===== src/rtl/fft_unload8.sv =====
// fft_unload8 -- output-side unloader for the 8-point FFT core.
//
// Captures one parallel 8-bin complex frame per valid/ready handshake into
// one of two ping-pong banks, then replays the frame serially, one complex
// sample per accepted cycle. The core hands over bins in bit-reversed slot
// order; the read side undoes that, so bins leave in natural order 0..7.
// Two banks let the next frame land while the current one drains, which
// sustains one frame every 8 cycles.
//
// Ports
//   clk, rst        clock (rising edge), asynchronous active-high reset
//   par_val_i       parallel frame valid
//   par_rdy_o       parallel frame ready (registered state only)
//   par_dat_re_i    8 packed real parts, slot j at [(8-j)*DATA_WD-1 -: DATA_WD]
//   par_dat_im_i    8 packed imaginary parts, same packing
//   ser_val_o       serial sample valid
//   ser_rdy_i       serial sample ready (downstream backpressure)
//   ser_dat_re_o    real part of bin ser_idx_o (0 when not valid)
//   ser_dat_im_o    imaginary part of bin ser_idx_o (0 when not valid)
//   ser_idx_o       natural-order bin index
//   ser_last_o      high with ser_val_o on bin 7
module fft_unload8 #(
    parameter int DATA_WD = 16
) (
    input  logic                   clk,
    input  logic                   rst,
    input  logic                   par_val_i,
    output logic                   par_rdy_o,
    input  logic [8*DATA_WD-1:0]   par_dat_re_i,
    input  logic [8*DATA_WD-1:0]   par_dat_im_i,
    output logic                   ser_val_o,
    input  logic                   ser_rdy_i,
    output logic [DATA_WD-1:0]     ser_dat_re_o,
    output logic [DATA_WD-1:0]     ser_dat_im_o,
    output logic [2:0]             ser_idx_o,
    output logic                   ser_last_o
);

    logic [DATA_WD-1:0] bank_re [2][8];
    logic [DATA_WD-1:0] bank_im [2][8];
    logic [1:0]         full;
    logic [1:0]         full_nxt;
    logic               wr_bank;
    logic               rd_bank;
    logic [2:0]         rd_cnt;
    logic [2:0]         rd_slot;
    logic               wr_fire;
    logic               rd_fire;
    logic               rd_last_fire;

    assign par_rdy_o    = ~full[wr_bank];
    assign ser_val_o    = full[rd_bank];
    assign ser_idx_o    = rd_cnt;
    assign ser_last_o   = ser_val_o & (rd_cnt == 3'd7);

    assign wr_fire      = par_val_i & par_rdy_o;
    assign rd_fire      = ser_val_o & ser_rdy_i;
    assign rd_last_fire = rd_fire & (rd_cnt == 3'd7);

    // Natural bin k lives in slot bitrev3(k).
    assign rd_slot      = {rd_cnt[0], rd_cnt[1], rd_cnt[2]};

    assign ser_dat_re_o = ser_val_o ? bank_re[rd_bank][rd_slot] : '0;
    assign ser_dat_im_o = ser_val_o ? bank_im[rd_bank][rd_slot] : '0;

    // A write can only target an empty bank and a last read only a full one,
    // so when both happen in one edge they always touch different banks.
    always_comb begin
        full_nxt = full;
        if (wr_fire)
            full_nxt[wr_bank] = 1'b1;
        if (rd_last_fire)
            full_nxt[rd_bank] = 1'b0;
    end

    always_ff @(posedge clk or posedge rst) begin
        if (rst) begin
            full    <= '0;
            wr_bank <= 1'b0;
            rd_bank <= 1'b0;
            rd_cnt  <= '0;
            for (int b = 0; b < 2; b++) begin
                for (int j = 0; j < 8; j++) begin
                    bank_re[b][j] <= '0;
                    bank_im[b][j] <= '0;
                end
            end
        end else begin
            full <= full_nxt;
            if (wr_fire) begin
                for (int j = 0; j < 8; j++) begin
                    bank_re[wr_bank][j] <= par_dat_re_i[(7-j)*DATA_WD +: DATA_WD];
                    bank_im[wr_bank][j] <= par_dat_im_i[(7-j)*DATA_WD +: DATA_WD];
                end
                wr_bank <= ~wr_bank;
            end
            if (rd_fire) begin
                rd_cnt <= rd_cnt + 3'd1;
                if (rd_cnt == 3'd7)
                    rd_bank <= ~rd_bank;
            end
        end
    end

endmodule

===== config.mk =====
export PLATFORM = ihp-sg13g2
export DESIGN_NAME = fft_unload8
export DESIGN_NICKNAME = d
export VERILOG_FILES = /design/src/rtl/fft_unload8.sv
export SDC_FILE = /design/constraint.sdc
export NUM_CORES = 1
export LEC_CHECK = 0
export BUFFER_PORTS_ARGS = -buffer_cell sg13g2_buf_2
export CAP_MARGIN = 20
export CORE_UTILIZATION = 45
export DETAILED_ROUTE_END_ITERATION = 6
export PLACE_DENSITY = 0.63
export SYNTH_ARGS = -nofsm -noshare
export SYNTH_HDL_FRONTEND = slang
export SYNTH_SLANG_ARGS = --single-unit

===== constraint.sdc =====
create_clock -name clk -period 20.1 [get_ports clk]
set_clock_uncertainty 0.15 [all_clocks]
set_input_delay 2.01 -clock clk [delete_from_list [all_inputs] [get_ports clk]]
set_output_delay 2.01 -clock clk [all_outputs]
set_load 0.005 [all_outputs]

Word level (Yosys, flattened, before mapping)
Cells that the tools add are included.
Cells by class
  add/sub/neg operators: 1
  $lt $le $gt $ge: 8
  equal/unequal tests: 1
  multiplexer cells: 56
  bitwise logic cells: 13
  reduce and logical (&&, ||, !) cells: 4
Operators by type and width (number)
  bitwise mux 256 bit: 16
  demux 128 bit (select 1 bit): 8
  2-to-1 mux 128 bit: 7
  2-to-1 mux 112 bit: 1
  2-to-1 mux 16 bit: 7
  binary-select mux 16 bit (select 3 bit): 2
  2-to-1 mux 96 bit: 1
  2-to-1 mux 80 bit: 1
  2-to-1 mux 64 bit: 1
  2-to-1 mux 48 bit: 1
  2-to-1 mux 32 bit: 1
  2-to-1 mux 1 bit: 6
  bitwise AND 1 bit: 4
  >= comparator 2 bit, second input constant: 2
  >= comparator 4 bit, second input constant: 1
  less-than comparator 1 x 2 -> 1 bit, second input constant: 2
  2-to-1 mux 2 bit: 2
  NOT 1 -> 2 bit: 2
  NOT 3 -> 4 bit: 1
  adder 3 x 1 -> 3 bit, second input constant: 1
  == test 3 bit, second input constant: 1
  logical AND 1 bit: 3
  NOT 1 bit: 3
  bitwise AND 2 bit: 1
  other kinds (6): 8
Storage, ports and cells
  register bits: 519
  output and inout port bits: 38

Longest topological paths before layout
Gate-level depths: netlist of the first run.
  depth in word-level cells: 13
  gate-level depth with buffers: 7

Worst setup path after synthesis of the first run
Ideal clock, no wire load.
  path kind: register -> output
  start: reg rd_bank
  end: out ser_dat_im_o[10]
  data arrival time: 0.952 ns
  setup slack: 16.988 ns
  cell stages (with the launch flop): 7
  buffers on the path: 2
  path through: dfrbpq_1 -> buf_16 -> buf_4 -> mux4_1 -> a22oi_1 -> nand4_1 -> and2_1
On the way
  cells in the longest elaborated chain, start to end: 8
  elaborated cells between the ends (all ways): 10
  classes of those cells: 9 x mux; 1 x bitwise
Ends and longest elaborated chain
  start: declaration: RTL line 44  | logic rd_bank;
  start signal: assignment: RTL line 100  | rd_bank <= ~rd_bank;
  NOT 1 -> 2 bit (implied by the code): RTL line 64  | assign ser_dat_im_o = ser_val_o ? bank_im[rd_bank][rd_slot] : '0;
  2-to-1 mux 128 bit (implied by the code) (3 in a row): RTL line 64
  binary-select mux 16 bit (select 3 bit): RTL line 64
  2-to-1 mux 16 bit (implied by the code) (2 in a row): RTL line 64
  2-to-1 mux 16 bit *: RTL line 64
  end: declaration: RTL line 34  | output logic [DATA_WD-1:0] ser_dat_im_o,
Mark *: on every way between the ends. The rest lies on a longest branch, timed or not. The select of a mux whose other input is x is not followed.

Worst setup path after layout of the first run
  start: reg rd_bank
  end: out ser_dat_im_o[5]
Same word-level chain as after synthesis.

==> summary.txt, run 1 <==
Outcome
  – Outcome: finished with violations
  – Failing checks: max-fanout violations

Clock network
  – Clock transition at path regs: 0.02 ns
  – Worst skew pair latency: 0.33 ns
  – TritonCTS Sinks: 519
  – H-tree depth: 4
  – CTS Hold Bufs: 0
  – Post-CTS sizing: 0
  – Postcts setup bufs: 0
  – Clk buf depth: 3
  – Root Driver: buf_16
  – CTS tree: done
  – CTS Buf Count: 82

Drt
  – DRC: 0
  – WL/cell: 43.7 µm
  – Metal3 WL post-DR: 44.0 mm
  – DR iter-0 viols: 614
  – Wl on Metal2: 46.0 mm
  – First-pass DRT Iterations: 6
  – Vias per cell: 6.87
  – Routed wire length on Metal4: 993 µm
  – Total via count in the routed design: 14293
  – Final WL: 91.0 mm
  – Detail Route Antenna Nets: 0

Synthesis
  – Syn Area/Cell: 28.0 µm²
  – Seq/Total Area, Yosys: 0.579
  – Syn Nets: 1830
  – Synth warn: 1
  – Synth top area share: 0.579
  – Yosys top cell by area: dfrbpq_1
  – Yosys reg bits: 519
  – Cell Area, Synth: 43900 µm²
  – Syn Inst Count: 1570
  – Most frequent cell after synthesis: mux2_1
  – Yosys cell types: 25
  – Ys flop type: dfrbpq_1
  – Top cells by area, synth: dfrbpq_1 58%, mux2_1 26%, mux4_1 5.6%, buf_8 2.2%, buf_4 1.8%
  – Most instantiated cells after synthesis: 641 x mux2_1, 519 x dfrbpq_1, 64 x a22oi_1, 64 x mux4_1, 53 x buf_4

STA
  – RSZ-0062 raised after global routing: no
  – FMAX: 186 MHz
  – Worst-Margin Slew: 0.540 ns
  – Final WS setup: 14.72 ns
  – Setup Viol. Count Final: 0
  – Clock period minus worst slack: 5.38 ns
  – Setup_tns: 0 ns
  – Max-fanout violation count: 1
  – Final hold vios: 0
  – Max-slew violation count: 0
  – Fin crit share: 0.268
  – Rel. slew slack: 0.785

Setup path
  – Worst Setup Start Kind: register
  – R2r setup slk: 17.52 ns
  – Most used cell, CP: buf_1
  – CP max-delay cell: buf_1
  – R2R cell count: 9
  – FF-to-FF Start: wr_bank
  – R2R Path End: bank_im[68]
  – CP Data Arrival Time: 3.22 ns
  – CP Class: register to primary output
  – WP data required: 17.94 ns
  – Crit end category: primary output
  – Worst path max stage delay: 0.39 ns
  – Maximum fanout along the worst path: 8
  – Crit path cell chain: buf_1, buf_1, buf_1, buf_1, buf_1, mux4_1, a22oi_1, nand4_1, and2_1, buf_2

Floorplan
  – Die area: 121000 µm²
  – Tap cells: 0
  – Core ar.: 96700 µm²
  – Num rows: 82
  – Initial Util: 0.454
  – Die width: 347 µm
  – I/O Pins: 298
  – Die height: 347 µm

Cells and area
  – Fin nets: 2328
  – # fillers: 4933
  – Final core utilization: 0.523
  – Design Area, Final: 50600 µm²
  – Area growth syn-to-layout: 15.1%
  – Register Area: 25400 µm²
  – Multi-input gate area: 16300 µm²
  – Share of cells above drive strength 1: 0.191
  – Ant diodes: 0

Worst hold path
  – Min-delay worst type: register to register
  – Hold path cells: 1
  – Min-delay src: bank_im[207]
  – Hold Crit Endpoint: bank_im[207]

GRT
  – Pin count of the biggest net entering global routing: 17
  – Antenna violations before repair: 0
  – First-pass GRT wire length: 134 mm
  – Vias in the first global route: 16520
  – GRT Total Usage: 0.0979
  – GRT overflow: 0

Job
  – Maxcap violations: 0

Pwr
  – Leakage: 3310 nW
  – Power per cell area: 90.0 nW/µm²
  – Total power: 0.00455 W
  – Peak supply drop: 1.48 mV

Placement
  – Placed Area: 46200 µm²
  – Worst setup slack after placement: 14.98 ns
  – RD Place Congestion: 0.513
  – Port bufs: 297
  – Dpl hpwl: 71.2 mm
==> critical path: cells and delay by family, from the launching register on <==
family,cells,cell delay (ns)
multiplexers,1,0.31
flip-flops,1,0.35
AO/OA/AOI/OAI,1,0.20
AND/OR/NAND/NOR,2,0.38
buffers and inverters,6,1.66
==> registers in the layout, summed over array words and instances, names as in the netlist <==
register / flops
bank_im: 256
bank_re: 256
ser_idx_o: 3
full: 2
rd_bank: 1
wr_bank: 1
==> layout make-up <==
class | count | area share
clock buffer | 97 | 0.0870
clock inverter | 1 | 0.000108
inverter | 3 | 0.000323
multi-input combinational | 922 | 0.321
sequential | 519 | 0.503
timing repair buffer | 540 | 0.0882
==> power by group <==
group / total (W) / switching [W] / internal, W
combinational: 0.00124 / 0.000502 / 0.000734
clock: 0.00103 / 0.000325 / 0.000700
sequential: 0.00229 / 0.000177 / 0.00211
total: 0.00455 / 0.00100 / 0.00354
==> per-stage QoR <==
step,hold slack (ns),instances
CTS,0.167,2082
global placement,0.157,1984
finish,0.163,2082
detailed placement,0.159,1984
global route,0.172,2082
floorplan,0.142,1570
==> how the worst max path moves through the flow <==
stage | startpoint | end | slack (ns) | depth (start not counted)
2_1_floorplan | rst | bank_im[0] | 9.02 | 1
3_3_place_gp | rd_bank | ser_dat_im_o[5] | 15.10 | 10
3_5_place_dp | rd_bank | ser_dat_im_o[5] | 14.98 | 10
4_1_cts | rd_bank | ser_dat_im_o[5] | 14.58 | 10
5_1_grt | rd_bank | ser_dat_im_o[5] | 14.37 | 10
6_report | rd_bank | ser_dat_im_o[5] | 14.72 | 10
==> cell usage in the layout, fill, tap and decap left out <==
master / Yosys / final
nand4_1: 32 / 32
a22oi_1: 64 / 64
buf_2: 24 / 297
dfrbpq_1: 519 / 519
mux4_1: 64 / 64
xnor2_1: 3 / 3
nor3_2: 2 / 2
nand3b_1: 2 / 2
nor2_1: 1 / 1
inv_1: 3 / 4
nand2_1: 4 / 4
buf_16: 6 / 97
a21oi_1: 1 / 1
and3_2: 1 / 1
nand2b_1: 33 / 33
a21o_1: 1 / 1
mux2_1: 641 / 641
nor2b_1: 3 / 3
and2_1: 34 / 34
xor2_1: 1 / 1
buf_1: 2 / 243
o21ai_1: 2 / 2
nand3_1: 33 / 33
==> cell families after synthesis <==
| logic type | after synthesis | share of synthesized area |
|---|---|---|
| compound gates | 68 | 0.0167 |
| flops | 519 | 0.579 |
| mux | 705 | 0.320 |
| buf+inv | 129 | 0.0514 |
| simple gates | 145 | 0.0316 |
| xor+xnor | 4 | 0.00132 |
==> metal layers <==
layer,global-route usage,share of wire
Metal2,0.225,0.51
Metal4,0,0.011
Metal5,0,0.000066
Metal3,0.171,0.48
Power figures use the tool's default switching activity.
==> inputs of run 2 (changes only) <==
- clock period: 20.1 -> 5.45 ns (I/O delays scaled with it)
==> run 2 against run 1 <==
The flow still finishes with violations (max-fanout violations). Via count is 1.1% higher. Highest routed layer is now Metal4. Routed wire length about the same. Worst setup slack got worse by 13 ns. First-iteration DRC count decreased by 2.8%. Sequential power increased to 3.7 times the previous value.
==> summary.txt, run 2 (same netlist as run 1, synthesis figures left out) <==
Clock network
  – Post-CTS sizing: 0
  – Clk buf depth: 3
  – TritonCTS Sinks: 519
  – CTS Hold Bufs: 0
  – CTS tree: done
  – Clock transition at path regs: 0.02 ns
  – Root Driver: buf_16
  – CTS Buf Count: 82
  – Postcts setup bufs: 0
  – Worst skew pair latency: 0.32 ns
  – H-tree depth: 4

Worst hold path
  – Min-delay worst type: register to register

Setup path
  – Worst setup startpoint: rd_bank
  – WP data required: 4.76 ns
  – R2R Path End: bank_im[69]
  – R2R cell count: 8
  – CP Class: register to primary output
  – CP Data Arrival Time: 2.60 ns
  – Maximum fanout along the worst path: 8
  – R2r setup slk: 3.04 ns
  – Critical Path Sink: ser_dat_im_o[4]
  – FF-to-FF Start: full[1]
  – Worst Setup Start Kind: register
  – Crit end category: primary output

Pwr
  – Peak supply drop: 3.23 mV
  – Net Switching: 0.00369 W
  – Clk pwr share: 0.226
  – Leakage: 3310 nW
  – Flop pwr share: 0.504
  – Comb power frac: 0.270
  – Power per cell area: 331 nW/µm²
  – P_int: 0.0131 W
  – Sw Share: 0.220

Cells and area
  – # fillers: 4910
  – Share of cells above drive strength 1: 0.191
  – Ant diodes: 0
  – Commonest non-fill, non-tap cell in the layout: mux2_1
  – Final cell count without fillers: 2084
  – Most frequent cells in the layout: 641 x mux2_1, 519 x dfrbpq_1, 298 x buf_2
  – Final core utilization: 0.523
  – Fin nets: 2330
  – Area growth syn-to-layout: 15.1%

Floorplan
  – I/O Pins: 298
  – Tap cells: 0
  – Die area: 121000 µm²
  – Die width: 347 µm
  – Core ar.: 96700 µm²
  – Die height: 347 µm
  – Initial Util: 0.454
  – Num rows: 82

Drt
  – Wl on Metal2: 44.6 mm
  – Final WL: 90.9 mm
  – Metal3 WL post-DR: 45.0 mm
  – Detail Route Antenna Nets: 0
  – DR iter-0 viols: 597
  – WL/cell: 43.6 µm
  – DRC: 0
  – First-pass DRT Iterations: 4
  – Vias per cell: 6.94
  – Routed wire length on Metal4: 1.31 mm
  – Total via count in the routed design: 14454

STA
  – Clock period minus worst slack: 3.30 ns
  – FMAX: 303 MHz
  – Worst-Margin Slew: 0.550 ns
  – Fin crit share: 0.605
  – Setup Viol. Count Final: 0
  – Final hold vios: 0
  – Rel. slew slack: 0.781
  – Final WS setup: 2.15 ns
  – Max-slew violation count: 0
  – RSZ-0062 raised after global routing: no
  – Setup_tns: 0 ns
  – Max-fanout violation count: 1

GRT
  – Antenna violations before repair: 0
  – Pin count of the biggest net entering global routing: 17
  – GRT overflow: 0
  – First-pass GRT wire length: 133 mm
  – Vias in the first global route: 16634
  – GRT Total Usage: 0.0965

Placement
  – Port bufs: 297
  – RD Place Congestion: 0.516
  – Worst setup slack after placement: 2.42 ns
  – Dpl cells: 1986
  – Dpl hpwl: 71.4 mm

Job
  – Maxcap violations: 0

Outcome
  – Failing checks: max-fanout violations
  – Outcome: finished with violations
-- run 2: worst min-delay path by stage --
| stage | startpoint | endpoint | slack (ns) | cells past startpoint |
|---|---|---|---|---|
| after global routing | bank_im[244] | bank_im[244] | 0.17 | 1 |
| after detailed placement | bank_re[122] | bank_re[122] | 0.16 | 1 |
| after floorplan | full[1] | full[1] | 0.14 | 2 |
| after global placement | bank_re[153] | bank_re[153] | 0.16 | 1 |
| after CTS | bank_re[209] | bank_re[209] | 0.17 | 1 |
| final | bank_im[106] | bank_im[106] | 0.16 | 1 |
-- run 2: layout make-up --
type	instances	area [µm²]	area share
inverters	3	18.1	0.000359
flip-flops and latches	519	25400	0.503
multi-input cells	922	16300	0.321
repair buffers	542	4470	0.0885
clock buffers	97	4400	0.0870
clock inverters	1	5.44	0.000108
-- run 2: metal layers --
metal | global-route usage | share of wire | vias to the layer above
Metal3 | 0.172 | 0.49 | 130
Metal5 | 0 | 0 | -
Metal1 | - | - | 7318
Metal4 | 0.00157 | 0.014 | 0
Metal2 | 0.216 | 0.49 | 7006
-- run 2: worst max-delay path, stage by stage, from the launching register on --
cell      delay (ns)
dfrbpq_1        0.18
buf_1           0.23
buf_1           0.25
buf_1           0.31
buf_1           0.32
mux4_1          0.30
a22oi_1         0.13
nand4_1         0.31
and2_1          0.16
buf_2           0.08
-- run 2: through the flow --
stage / cell area, µm² / hold slack [ns] / power, W
floorplan: 43900 / 0.142 / 0.0120
global placement: 46200 / 0.158 / 0.0130
detailed placement: 46200 / 0.159 / 0.0130
CTS: 50600 / 0.166 / 0.0168
global route: 50600 / 0.171 / 0.0174
finish: 50600 / 0.164 / 0.0168
-- run 2: power by group through the flow --
stage | clock network [W] | logic (W) | registers, W
floorplan | 0 | 0.00369 | 0.00830
global placement | 0 | 0.00450 | 0.00846
detailed placement | 0 | 0.00455 | 0.00848
CTS | 0.00380 | 0.00458 | 0.00845
global route | 0.00393 | 0.00490 | 0.00859
finish | 0.00378 | 0.00453 | 0.00845
